`src/rtl/risc_pkg.sv`:
```
// Shared definitions for the fetch/decode slice: fetch FSM states and PC defaults
// used by both the fetch unit and the PC-select logic.
package risc_pkg;

   typedef enum logic [1:0] {
      FETCH_IDLE,
      FETCH_REQ,
      FETCH_DONE
   } fetch_state_t;

   localparam logic [63:0] DEFAULT_RESET_PC = 64'h0;
   localparam logic [63:0] DEFAULT_PC_STEP  = 64'd4;

endpackage

```
`src/rtl/instr_fetch_if.sv`:
```
// Instruction-memory read port: request/address from the fetch unit,
// ready/data back from the memory.
interface instr_fetch_if #(
   parameter int ADDR_W  = 64,
   parameter int INSTR_W = 32
);
   logic               mem_rd;
   logic [ADDR_W-1:0]  mem_addr;
   logic               mem_ready;
   logic [INSTR_W-1:0] mem_rdata;

   modport master (
      output mem_rd,
      output mem_addr,
      input  mem_ready,
      input  mem_rdata
   );

   modport slave (
      input  mem_rd,
      input  mem_addr,
      output mem_ready,
      output mem_rdata
   );
endinterface

```
`src/rtl/instr_fetch.sv`:
```
// Fetch unit: owns the PC, issues instruction-memory reads and hands each
// fetched word to the instruction register with a one-cycle load_ir strobe.
module instr_fetch
   import risc_pkg::*;
#(
   parameter int               ADDR_W   = 64,
   parameter int               INSTR_W  = 32,
   parameter logic [ADDR_W-1:0] RESET_PC = ADDR_W'(DEFAULT_RESET_PC),
   parameter logic [ADDR_W-1:0] PC_STEP  = ADDR_W'(DEFAULT_PC_STEP)
) (
   input  logic               clk,
   input  logic               reset,
   input  logic               fetch_en,
   input  logic               pc_write,
   input  logic [ADDR_W-1:0]  pc_in,
   instr_fetch_if.master      mem,
   output logic [INSTR_W-1:0] instruction,
   output logic               load_ir,
   output logic [ADDR_W-1:0]  pc_out,
   output logic               busy
);

   fetch_state_t       state_reg;
   logic [ADDR_W-1:0]  pc_reg;
   logic [ADDR_W-1:0]  target_reg;
   logic               pending_reg;
   logic               mem_rd_reg;
   logic               load_ir_reg;
   logic               busy_reg;
   logic [INSTR_W-1:0] instruction_reg;
   logic [ADDR_W-1:0]  pc_out_reg;
   logic [ADDR_W-1:0]  pc_in_aligned;

   // Redirect targets are word-aligned on entry; low bits are simply dropped.
   assign pc_in_aligned = {pc_in[ADDR_W-1:2], 2'b00};

   always_ff @(posedge clk or posedge reset) begin
      if (reset) begin
         state_reg       <= FETCH_IDLE;
         pc_reg          <= RESET_PC;
         target_reg      <= '0;
         pending_reg     <= 1'b0;
         mem_rd_reg      <= 1'b0;
         load_ir_reg     <= 1'b0;
         busy_reg        <= 1'b0;
         instruction_reg <= '0;
         pc_out_reg      <= '0;
      end else begin
         load_ir_reg <= 1'b0;
         case (state_reg)
            FETCH_IDLE: begin
               if (pc_write) begin
                  pc_reg <= pc_in_aligned;
               end else if (fetch_en) begin
                  state_reg  <= FETCH_REQ;
                  mem_rd_reg <= 1'b1;
                  busy_reg   <= 1'b1;
               end
            end
            FETCH_REQ: begin
               if (mem.mem_ready) begin
                  // A redirect seen at any point in this request voids the returned word;
                  // the request stays up and simply moves to the new PC.
                  if (pc_write) begin
                     pc_reg      <= pc_in_aligned;
                     pending_reg <= 1'b0;
                  end else if (pending_reg) begin
                     pc_reg      <= target_reg;
                     pending_reg <= 1'b0;
                  end else begin
                     instruction_reg <= mem.mem_rdata;
                     pc_out_reg      <= pc_reg;
                     pc_reg          <= pc_reg + PC_STEP;
                     load_ir_reg     <= 1'b1;
                     mem_rd_reg      <= 1'b0;
                     state_reg       <= FETCH_DONE;
                  end
               end else if (pc_write) begin
                  // Address must stay stable until the memory answers, so just remember the target.
                  target_reg  <= pc_in_aligned;
                  pending_reg <= 1'b1;
               end
            end
            FETCH_DONE: begin
               if (pc_write) begin
                  pc_reg <= pc_in_aligned;
               end
               state_reg <= FETCH_IDLE;
               busy_reg  <= 1'b0;
            end
            default: begin
               state_reg  <= FETCH_IDLE;
               mem_rd_reg <= 1'b0;
               busy_reg   <= 1'b0;
            end
         endcase
      end
   end

   assign mem.mem_rd   = mem_rd_reg;
   assign mem.mem_addr = pc_reg;
   assign instruction  = instruction_reg;
   assign load_ir      = load_ir_reg;
   assign pc_out       = pc_out_reg;
   assign busy         = busy_reg;

endmodule
```
`src/flat_wrapper.sv`:
```
// flat-port wrapper written by rule: the top's interface ports become plain ports
module instr_fetch_flat import risc_pkg::*;
#(
   parameter int               ADDR_W   = 64,
   parameter int               INSTR_W  = 32,
   parameter logic [ADDR_W-1:0] RESET_PC = ADDR_W'(DEFAULT_RESET_PC),
   parameter logic [ADDR_W-1:0] PC_STEP  = ADDR_W'(DEFAULT_PC_STEP)
)
  (clk, reset, fetch_en, pc_write, pc_in, instruction, load_ir, pc_out, busy, mem_mem_rd, mem_mem_addr, mem_mem_ready, mem_mem_rdata);
  instr_fetch_if #(.ADDR_W(ADDR_W), .INSTR_W(INSTR_W)) mem_i ();
  input  logic clk;
  input  logic reset;
  input  logic fetch_en;
  input  logic pc_write;
  input  logic [ADDR_W-1:0] pc_in;
  output logic [INSTR_W-1:0] instruction;
  output logic load_ir;
  output logic [ADDR_W-1:0] pc_out;
  output logic busy;
  output wire logic [$bits(mem_i.mem_rd)-1:0] mem_mem_rd;
  output wire logic [$bits(mem_i.mem_addr)-1:0] mem_mem_addr;
  input wire logic [$bits(mem_i.mem_ready)-1:0] mem_mem_ready;
  input wire logic [$bits(mem_i.mem_rdata)-1:0] mem_mem_rdata;
  assign mem_mem_rd = mem_i.mem_rd;
  assign mem_mem_addr = mem_i.mem_addr;
  assign mem_i.mem_ready = mem_mem_ready;
  assign mem_i.mem_rdata = mem_mem_rdata;
  instr_fetch #(.ADDR_W(ADDR_W), .INSTR_W(INSTR_W), .RESET_PC(RESET_PC), .PC_STEP(PC_STEP)) u_core (.clk(clk), .reset(reset), .fetch_en(fetch_en), .pc_write(pc_write), .pc_in(pc_in), .mem(mem_i), .instruction(instruction), .load_ir(load_ir), .pc_out(pc_out), .busy(busy));
endmodule
```
`config.mk`:
```
export PLATFORM = asap7
export DESIGN_NAME = instr_fetch_flat
export DESIGN_NICKNAME = d
export VERILOG_FILES = /design/src/rtl/risc_pkg.sv /design/src/rtl/instr_fetch_if.sv /design/src/rtl/instr_fetch.sv /design/src/flat_wrapper.sv
export SDC_FILE = /design/constraint.sdc
export NUM_CORES = 1
export LEC_CHECK = 0
export BUFFER_PORTS_ARGS = -buffer_cell BUFx2_ASAP7_75t_R
export CORE_ASPECT_RATIO = 0.75
export CORE_MARGIN = 1
export CORE_UTILIZATION = 51
export CORNER = BC
export CTS_CLUSTER_DIAMETER = 5
export DETAILED_ROUTE_END_ITERATION = 8
export PLACE_DENSITY = 0.84
export SYNTH_ARGS = -nofsm -noshare
export SYNTH_HDL_FRONTEND = slang
export SYNTH_SLANG_ARGS = --single-unit
```
`constraint.sdc`:
```
# times in ps, capacitances in fF
create_clock -name clk -period 460 [get_ports clk]
set_input_delay 92 -clock clk [delete_from_list [all_inputs] [get_ports clk]]
set_output_delay 92 -clock clk [all_outputs]
set_load 2 [all_outputs]
```
==> impl_metrics.py, run 1 <==
metrics = {
    "clock_network": {
        "cts_sinks": 224,
        "cts_buffers": 29,
        "cts_setup_buffers": 0,
        "cts_tree": "built",
        "cts_max_level": 1,
        "clockBufferDepth": 3,
        "clk_latency_ps": 74,
        "clk_transition_reported_paths_ps": 10,
        "root_buffer": "BUFx8",
        "post_cts_resized": 0,
        "postCtsHoldBufs": 0,
    },
    "layout": {
        "fillers": 1712,
        "syn2layout_area_growth_pct": 21.05,
        "final_area_um2": 219.5,
        "fin_cells": 1857,
        "drive_gt1_share_pct": 38.51,
        "n_antenna_cell": 0,
        "nets": 1818,
    },
    "synthesis": {
        "synthFlopType": "DFFASRHQNx1",
        "ys_ff_latch": 224,
        "synth.most_common_cell": "DFFASRHQNx1",
        "synthArstFlopShare_pct": 100.0,
        "yosys_warnings": 1,
        "synth_top_area_share_pct": 46.82,
        "synth_xor_area_share_pct": 1.326,
        "synth_area_per_cell_um2": 0.1409,
        "syn_inst": 1287,
        "yosys-top-cells-count": "DFFASRHQNx1, OA21x2, INVx1",
        "yosysSeqAreaShare_pct": 46.82,
        "synthesis.area_um2": 181.4,
        "synth_top_area_cell": "DFFASRHQNx1",
        "synthAdderAreaFrac_pct": 0,
        "ys_top_cells_by_area": "DFFASRHQNx1, OA21x2, NAND2x1, INVx1, BUFx2",
        "synthSimpleGateAreaFrac_pct": 17.24,
        "synth_comb_area_leader": "compound AO/OA/AOI/OAI gates",
        "ys_types": 36,
        "synth_compound_area_share_pct": 25.60,
    },
    "critical_path": {
        "slowest_stage": "NOR3x1",
        "crit_path_start": "u_core.mem.mem_addr[3]$_DFFE_PP0P_",
        "worstRegToRegCells": 7,
        "cp.required_ps": 515,
        "crit_fanout": 19,
        "r2r_start": "u_core.mem.mem_addr[3]$_DFFE_PP0P_",
        "cp-end-kind": "register",
        "ff2ff_setup_slack_ps": 105,
        "crit_path_end": "u_core.mem.mem_addr[55]$_DFFE_PP0P_",
        "r2r_end": "u_core.mem.mem_addr[55]$_DFFE_PP0P_",
        "cp-start-kind": "register",
        "slowest_delay_ps": 64,
        "crit_chain": "OR4x1 -> OR3x1 -> BUFx3 -> NOR3x1 -> AND2x2 -> AND4x1 -> OA31x2",
        "crit_type": "reg -> reg",
        "worstPathArrival_ps": 410,
    },
    "routing": {
        "drt-pass1-iter-count": 3,
        "wl_mm": 4.230,
        "via_per_inst": 7.459,
        "wl_m2_mm": 1.442,
        "routedWlPerCell_um": 2.278,
        "drtAntennaViolNets": 0,
        "wl_m4_um": 634,
        "post-route-drc-count": 0,
        "drtIter0Drc": 401,
        "wl_m3_mm": 1.948,
        "vias": 13851,
    },
    "power": {
        "p_leak_uw": 0.1097,
        "power_density_mw_per_mm2": 21810,
        "ir_drop_v": 0.01104,
    },
    "placed_design": {
        "post-place-ws_ps": 115.1,
        "dpl.hpwl_mm": 2.863,
        "dpl-instance-area_um2": 207.7,
        "dp.cells": 1806,
        "io_buffers": 257,
        "routabilityCongestion": 0.5495,
    },
    "timing": {
        "rsz0062_at_grt": "no",
        "skew_ps": 8.733,
        "setup_ws_ps": 104.6,
        "worstMarginPinSlew_ps": 288.6,
        "tns_ps": 0,
        "setup_viol": 0,
        "finalMaxSlewViolations": 0,
        "finalCriticalPeriod_ps": 355.4,
        "timing.fmax_mhz": 2814,
        "hold_ws_ps": 33.70,
        "maxSlewHeadroom_pct": 9.820,
        "hold_viol": 0,
        "finalCritPeriodShare_pct": 77.25,
    },
    "outcome": {
        "outcome": "completed",
    },
    "min_path": {
        "hold_class": "in -> reg",
    },
    "floorplanning": {
        "dieWidth_um": 23.77,
        "fp.dieArea_um2": 435.8,
        "ioPinCount": 264,
        "die_y_um": 18.33,
        "core_area_um2": 351.7,
        "placementRows": 60,
        "initial_core_util_pct": 51.57,
    },
    "run": {
        "maxCapViolations": 0,
    },
    "global_route": {
        "grt_max_degree": 108,
        "grt_pass1_wl_mm": 6.539,
        "first_global_vias": 12481,
        "grt.total_usage_pct": 11.38,
        "grt_overflow": 0,
    },
}
-- power breakdown --
group          total (µW)  switching, µW  internal [µW]
sequential           1670            342           1330
combinational        2120           1020           1090
clock                 999            366            633
total                4790           1730           3060
-- metrics by stage --
| step | power [µW] | util, % |
|---|---|---|
| finish | 4788 | 62.43 |
| global route | 4922 | 62.43 |
| CTS | 4779 | 62.43 |
| detailed placement | 3775 | 59.05 |
| global placement | 3745 | 59.05 |
| floorplan | 3312 | - |
-- critical path: cells and delay by family, from the launching register on --
kind	cells	cell delay, ps
flip-flops	1	59
AO/OA/AOI/OAI	1	22
AND/OR/NAND/NOR	5	211
buffers and inverters	1	32
-- cells in the final DEF, fill, tap and decap left out, types with 15 or more instances in the layout --
cell type    netlist  routed
INVx1            189     187
BUFx2             88     259
OR2x2             46      45
OA211x2           26      26
NOR2x1            19      19
DFFASRHQNx1      224     224
AO21x1            64      64
NAND2x1          136     136
XNOR2x2           15      15
OR4x1             20      20
OAI21x1           43      43
AND3x1            32      31
OA21x2           213     213
OR3x1             56      56
TIEHIx1            1     224
BUFx16f            0      26
-- layout make-up --
type | count | area, µm² | share of cell area, %
flip-flops and latches | 224 | 84.91 | 38.68
clock buffers | 36 | 10.00 | 4.556
well taps | 120 | 3.499 | 1.594
inverters | 189 | 8.340 | 3.799
repair buffers | 276 | 20.81 | 9.477
clock inverters | 15 | 1.866 | 0.8500
multi-input cells | 769 | 80.15 | 36.51
tie cells | 228 | 9.973 | 4.542
-- worst min path at each step --
stage | endpoint | start | slack (ps) | cells after the start
after floorplan | u_core.target_reg[16]$_DFFE_PP0P_ | u_core.target_reg[16]$_DFFE_PP0P_ | 46 | 2
after global routing | u_core.target_reg[9]$_DFFE_PP0P_ | pc_in[9] | 31 | 2
after CTS | u_core.target_reg[9]$_DFFE_PP0P_ | pc_in[9] | 31 | 2
after detailed placement | u_core.target_reg[16]$_DFFE_PP0P_ | u_core.target_reg[16]$_DFFE_PP0P_ | 47 | 2
final | u_core.target_reg[9]$_DFFE_PP0P_ | pc_in[9] | 34 | 2
after global placement | u_core.target_reg[63]$_DFFE_PP0P_ | u_core.target_reg[63]$_DFFE_PP0P_ | 47 | 2
-- routing by layer --
layer  global-route usage (%)  vias up  share of wire, %
M7                          0        -                 0
M5                      3.049        0               4.8
M2                      28.18     7551                34
M1                          -     4900                 -
M3                      21.49     1178                46
M4                      3.712      222                15
M6                          0        0                 0
-- kinds of logic after synthesis --
kind of cell	after synthesis
compound gates	409
flops	224
xor+xnor	15
other cells	2
simple gates	345
buf+inv	292
Power figures use the tool's default switching activity.
==> run 2, diff against run 1 <==
==> constraint.sdc (replaced) <==
# times in ps, capacitances in fF
create_clock -name clk -period 300 [get_ports clk]
set_input_delay 60 -clock clk [delete_from_list [all_inputs] [get_ports clk]]
set_output_delay 60 -clock clk [all_outputs]
set_load 2 [all_outputs]
==> run 2 against run 1 <==
Core utilization rose by 2.2 points. Largest cell class unchanged. Count of clock-buffer cells in the layout unchanged. Critical path depth increased by 1. Worst setup slack got worse by 81 ps. Fmax rose by 29%. Critical endpoint is now u_core.mem.mem_addr[43]$_DFFE_PP0P_. Die area unchanged. Combinational power up 61%. Sequential power rose by 49%. Power increased by 56%. Sequential share of layout area down 1.3 points. Highest routed layer unchanged. Sequential cell count stayed put.
==> impl_metrics.py, run 2 (synthesis gave the netlist of run 1 again) <==
metrics = {
    "floorplanning": {
        "placementRows": 60,
        "die_y_um": 18.33,
        "dieWidth_um": 23.77,
        "core_area_um2": 351.7,
        "ioPinCount": 264,
        "fp.dieArea_um2": 435.8,
        "initial_core_util_pct": 51.57,
    },
    "timing": {
        "hold_ws_ps": 3.207,
        "rsz0062_at_grt": "no",
        "setup_viol": 0,
        "finalMaxSlewViolations": 0,
        "finalCritPeriodShare_pct": 92.07,
        "maxSlewHeadroom_pct": 57.94,
        "finalCriticalPeriod_ps": 276.2,
        "worstMarginPinSlew_ps": 134.6,
        "tns_ps": 0,
        "skew_ps": 8.814,
        "hold_viol": 0,
        "timing.fmax_mhz": 3620,
    },
    "routing": {
        "drt-pass1-iter-count": 4,
        "vias": 14179,
        "wl_m2_mm": 1.486,
        "wl_mm": 4.353,
        "wl_m3_mm": 2.041,
        "drtIter0Drc": 389,
        "via_per_inst": 7.324,
        "post-route-drc-count": 0,
        "drtAntennaViolNets": 0,
        "wl_m4_um": 615,
        "routedWlPerCell_um": 2.248,
    },
    "layout": {
        "nets": 1894,
        "syn2layout_area_growth_pct": 25.40,
        "fillers": 1675,
        "mostFrequentLayoutCell": "BUFx2",
        "n_antenna_cell": 0,
        "final_cell_mix": "BUFx2, DFFASRHQNx1, TIEHIx1",
        "drive_gt1_share_pct": 41.19,
    },
    "global_route": {
        "grt_overflow": 0,
        "grt.total_usage_pct": 11.70,
        "grt_max_degree": 69,
        "first_global_vias": 12817,
        "grt_pass1_wl_mm": 6.699,
    },
    "critical_path": {
        "crit_path_start": "u_core.mem.mem_addr[17]$_DFFE_PP0P_",
        "crit_path_end": "u_core.mem.mem_addr[43]$_DFFE_PP0P_",
        "cp.required_ps": 354,
        "r2r_start": "u_core.mem.mem_addr[17]$_DFFE_PP0P_",
        "cp-end-kind": "register",
        "worstPathArrival_ps": 330,
        "ff2ff_setup_slack_ps": 24,
        "cp-start-kind": "register",
        "crit_fanout": 19,
        "r2r_end": "u_core.mem.mem_addr[43]$_DFFE_PP0P_",
        "worstRegToRegCells": 8,
        "crit_type": "reg -> reg",
    },
    "placed_design": {
        "routabilityCongestion": 0.5548,
        "dpl.hpwl_mm": 3.068,
        "io_buffers": 257,
    },
    "clock_network": {
        "clockBufferDepth": 3,
        "cts_tree": "built",
        "cts_max_level": 1,
        "cts_buffers": 29,
        "cts_sinks": 224,
        "clk_latency_ps": 75,
        "cts_setup_buffers": 0,
        "post_cts_resized": 0,
        "clk_transition_reported_paths_ps": 10,
        "root_buffer": "BUFx8",
    },
    "power": {
        "p_leak_uw": 0.1165,
        "ir_drop_v": 0.01683,
        "power_density_mw_per_mm2": 32910,
    },
    "run": {
        "maxCapViolations": 0,
    },
    "outcome": {
        "outcome": "completed",
    },
    "min_path": {
        "hold_class": "in -> reg",
    },
}
## run 2: changes by cell type in the layout (fill, tap and decap cells not counted), moves of 2 or more
| cell | change |
|---|---|
| BUFx6f | +10 |
| BUFx3 | +33 |
| CKINVDCx5p33 | +4 |
| INVx5 | -3 |
| INVx3 | +3 |
| BUFx2 | +32 |
| BUFx12 | +2 |
## run 2: final cells by class
cell class	instances	area [µm²]	share of cell area [%]
clock buffer	36	10.22	4.494
clock inverter	18	2.770	1.218
tap	120	3.499	1.539
tie	228	9.973	4.385
timing repair buffer	352	27.56	12.12
sequential	224	84.91	37.34
multi-input combinational	769	80.15	35.24
inverter	189	8.340	3.667
## run 2: power by group
group | internal (µW) | switching, µW | total, µW
registers | 2040 | 448 | 2480
logic | 1730 | 1680 | 3410
clock network | 1010 | 585 | 1590
total | 4770 | 2710 | 7480
## run 2: critical path, stage by stage (launching register included)
cell         delay (ps)
DFFASRHQNx1          51
OR4x1                38
OR5x1                39
BUFx3                21
NOR3x1               13
BUFx6f               19
AND5x1               34
AO221x1              16
OA21x2               16
## run 2: worst min path at each step
stage / from / endpoint / cells after the start
6_report: pc_in[29] / u_core.target_reg[29]$_DFFE_PP0P_ / 2
5_1_grt: pc_in[29] / u_core.target_reg[29]$_DFFE_PP0P_ / 2
4_1_cts: pc_in[20] / u_core.target_reg[20]$_DFFE_PP0P_ / 2
3_5_place_dp: u_core.target_reg[54]$_DFFE_PP0P_ / u_core.target_reg[54]$_DFFE_PP0P_ / 2
3_3_place_gp: u_core.target_reg[2]$_DFFE_PP0P_ / u_core.target_reg[2]$_DFFE_PP0P_ / 2
2_1_floorplan: u_core.target_reg[16]$_DFFE_PP0P_ / u_core.target_reg[16]$_DFFE_PP0P_ / 2
## run 2: stage by stage
stage | setup slack (ps) | total power, µW | instances | utilization (%) | instance area, µm²
3_3_place_gp | 37.14 | 5829 | 1849 | 60.29 | 212.0
3_5_place_dp | 34.92 | 5878 | 1849 | 60.29 | 212.0
5_1_grt | 20.78 | 7702 | 1936 | 64.67 | 227.4
6_report | 23.78 | 7484 | 1936 | 64.67 | 227.4
4_1_cts | 28.43 | 7482 | 1926 | 64.46 | 226.7
2_1_floorplan | 24.20 | 5078 | 1513 | - | 191.3
## run 2: metal layers
metal	up-vias	track usage, %	part of all wire, %
M2	7685	28.63	34
M6	0	0	0
M4	223	3.391	14
M1	5055	-	-
M3	1216	22.75	47
M7	-	0	0
M5	0	3.049	4.8
## run 2: timing repair
item | in CTS | in global routing
hold buffers | 23 | 10
endpoints found under the setup margin | 0 | 0
hold endpoints to repair | 23 | 12
==> run 3, diff against run 2 <==
--- a/config.mk
+++ b/config.mk
@@ -5,14 +5,15 @@
 export SDC_FILE = /design/constraint.sdc
 export NUM_CORES = 1
 export LEC_CHECK = 0
+export ABC_AREA = 1
 export BUFFER_PORTS_ARGS = -buffer_cell BUFx2_ASAP7_75t_R
 export CORE_ASPECT_RATIO = 0.75
 export CORE_MARGIN = 1
-export CORE_UTILIZATION = 51
+export CORE_UTILIZATION = 62
 export CORNER = BC
 export CTS_CLUSTER_DIAMETER = 5
 export DETAILED_ROUTE_END_ITERATION = 8
-export PLACE_DENSITY = 0.84
+export PLACE_DENSITY = 0.94
 export SYNTH_ARGS = -nofsm -noshare
 export SYNTH_HDL_FRONTEND = slang
 export SYNTH_SLANG_ARGS = --single-unit
==> constraint.sdc (replaced) <==
# times in ps, capacitances in fF
create_clock -name clk -period 340 [get_ports clk]
set_input_delay 68 -clock clk [delete_from_list [all_inputs] [get_ports clk]]
set_output_delay 68 -clock clk [all_outputs]
set_load 2 [all_outputs]
==> run 3 against run 2 <==
Sequential cell count unchanged. Final cell count up 10%. Largest power group unchanged. Worst setup slack better by 68 ps. First-iteration DRC count up 9.3%. Hold slack better by 7.5 ps. Clock skew down 3.4 ps. Highest routed layer is now M7. Cell area up 3.2%. Register-to-register slack better by 68 ps.
==> impl_metrics.py, run 3 <==
metrics = {
    "clock_network": {
        "clk_latency_ps": 71,
        "root_buffer": "BUFx4",
        "post_cts_resized": 0,
        "cts_max_level": 2,
        "cts_sinks": 224,
        "cts_setup_buffers": 0,
        "cts_buffers": 34,
        "clockBufferDepth": 3,
        "postCtsHoldBufs": 0,
        "clk_transition_reported_paths_ps": 12,
        "cts_tree": "built",
    },
    "floorplanning": {
        "core_area_um2": 310.3,
        "die_y_um": 17.44,
        "initial_core_util_pct": 63.51,
        "dieWidth_um": 22.58,
        "ioPinCount": 264,
        "fp.dieArea_um2": 393.8,
        "placementRows": 56,
    },
    "critical_path": {
        "cp.required_ps": 272,
        "crit_cells": 2,
        "cp-end-kind": "output port",
        "crit_type": "reg -> out",
        "worst-path-buf-inv": 2,
        "crit_fanout": 5,
        "worstPathArrival_ps": 181,
        "crit_path_start": "u_core.mem.mem_addr[2]$_DFFE_PP0P_",
        "r2r_end": "u_core.mem.mem_addr[58]$_DFFE_PP0P_",
        "r2r_start": "u_core.mem.mem_addr[23]$_DFFE_PP0P_",
        "cp-start-kind": "register",
        "cp_top_family": "flip-flops",
        "worstRegToRegCells": 10,
        "ff2ff_setup_slack_ps": 92,
        "slowest_stage": "DFFASRHQNx1",
        "crit_chain": "INVx1 -> BUFx2",
        "slowest_delay_ps": 56,
    },
    "global_route": {
        "grt_pass1_wl_mm": 7.178,
        "grt_overflow": 0,
        "grt_max_degree": 89,
        "grt.total_usage_pct": 14.12,
        "first_global_vias": 13668,
    },
    "power": {
        "power_density_mw_per_mm2": 27940,
        "p_total_uw": 6560,
        "p_leak_uw": 0.1117,
        "ir_drop_v": 0.01055,
    },
    "routing": {
        "drtIter0Drc": 425,
        "wl_mm": 4.633,
        "drt-pass1-iter-count": 4,
        "routedWlPerCell_um": 2.175,
        "post-route-drc-count": 0,
        "vias": 14961,
        "via_per_inst": 7.024,
        "drtAntennaViolNets": 0,
    },
    "placed_design": {
        "post-place-ws_ps": 89.76,
        "routabilityCongestion": 0.6635,
        "dpl.hpwl_mm": 3.548,
        "io_buffers": 257,
    },
    "synthesis": {
        "syn_inst": 1531,
        "yosysSeqAreaShare_pct": 43.10,
        "synth.most_common_cell": "NOR2x1",
        "ys_ff_latch": 224,
        "synth_top_area_share_pct": 43.10,
        "synthFlopType": "DFFASRHQNx1",
        "synth_area_per_cell_um2": 0.1287,
        "yosys-top-cells-count": "NOR2x1, INVx1, DFFASRHQNx1",
        "yosys_warnings": 1,
        "ys_types": 29,
        "synthArstFlopShare_pct": 100.0,
        "ys_top_cells_by_area": "DFFASRHQNx1, NOR2x1, AO21x1, NAND2x1, OA21x2",
        "synth_top_area_cell": "DFFASRHQNx1",
        "synthesis.area_um2": 197.0,
    },
    "layout": {
        "mostFrequentLayoutCell": "BUFx2",
        "n_antenna_cell": 0,
        "syn2layout_area_growth_pct": 19.16,
        "nets": 2096,
        "drive_gt1_share_pct": 28.10,
        "final_cell_mix": "BUFx2, NOR2x1, INVx1",
    },
    "timing": {
        "maxSlewHeadroom_pct": 26.58,
        "setup_ws_ps": 91.38,
        "skew_ps": 5.414,
        "finalMaxSlewViolations": 0,
        "timing.fmax_mhz": 4022,
        "hold_viol": 0,
        "rsz0062_at_grt": "no",
        "finalCritPeriodShare_pct": 73.12,
        "worstMarginPinSlew_ps": 234.9,
        "hold_ws_ps": 10.66,
        "setup_viol": 0,
        "tns_ps": 0,
        "finalCriticalPeriod_ps": 248.6,
    },
    "run": {
        "maxCapViolations": 0,
    },
    "min_path": {
        "hold_end": "u_core.instruction[1]$_DFFE_PP0P_",
        "holdPathStages": 2,
        "min_from": "mem_mem_rdata[1]",
        "hold_class": "in -> reg",
    },
    "outcome": {
        "outcome": "completed",
    },
}
==> run 3: cell count changes in the layout (fill, tap and decap cells not counted), moves of 35 or more <==
cell | before | now
AND2x2 | 13 | 52
AO21x1 | 64 | 191
AOI21x1 | 7 | 74
BUFx3 | 45 | 10
INVx1 | 187 | 249
NOR2x1 | 19 | 251
OA21x2 | 213 | 111
OR2x2 | 45 | 0
OR3x1 | 56 | 0
==> run 3: power breakdown <==
group	internal [µW]	switching (µW)	total, µW
logic	1520	1810	3330
clock network	549	434	983
registers	1750	502	2250
total	3810	2750	6560
==> run 3: cells by family after synthesis <==
family,after synthesis,share of synthesized area [%]
simple gates,506,23.17
xor+xnor,31,2.531
compound gates,438,22.52
flops,224,43.10
buf+inv,330,8.635
other cells,2,0.04440
==> run 3: worst max-delay path by stage <==
stage and end:
2_1_floorplan u_core.busy$_DFFE_PP0P_, 3_3_place_gp u_core.instruction[14]$_DFFE_PP0P_, 3_5_place_dp u_core.instruction[16]$_DFFE_PP0P_, 4_1_cts mem_mem_addr[2], 5_1_grt mem_mem_addr[2], 6_report mem_mem_addr[2]
==> run 3: area by class of cell <==
cell class / instances / area, µm²
fillers: 1421 / 75.48
clock inverters: 15 / 1.881
clock buffers: 44 / 6.984
multi-input cells: 975 / 95.16
tie cells: 228 / 9.973
inverters: 252 / 11.10
repair buffers: 280 / 21.51
flip-flops and latches: 224 / 84.91
well taps: 112 / 3.266
==> run 3: routing by layer <==
layer / routed length [µm] / share of wire (%) / up-vias / GRT usage (%)
M1: - / - / 5455 / -
M2: 1478 / 32 / 7896 / 35.91
M3: 2070 / 45 / 1422 / 25.96
M4: 899 / 19 / 181 / 4.557
M5: 181 / 3.9 / 5 / 3.642
M6: 1 / 0.022 / 2 / 0
M7: 1 / 0.022 / - / 0
==> run 3: per-stage QoR <==
| step | utilization, % | area, µm² | instances |
|---|---|---|---|
| 2_1_floorplan | - | 206.9 | 1757 |
| 3_3_place_gp | 72.81 | 225.9 | 2071 |
| 3_5_place_dp | 72.81 | 225.9 | 2071 |
| 4_1_cts | 75.67 | 234.8 | 2130 |
| 5_1_grt | 75.67 | 234.8 | 2130 |
| 6_report | 75.67 | 234.8 | 2130 |
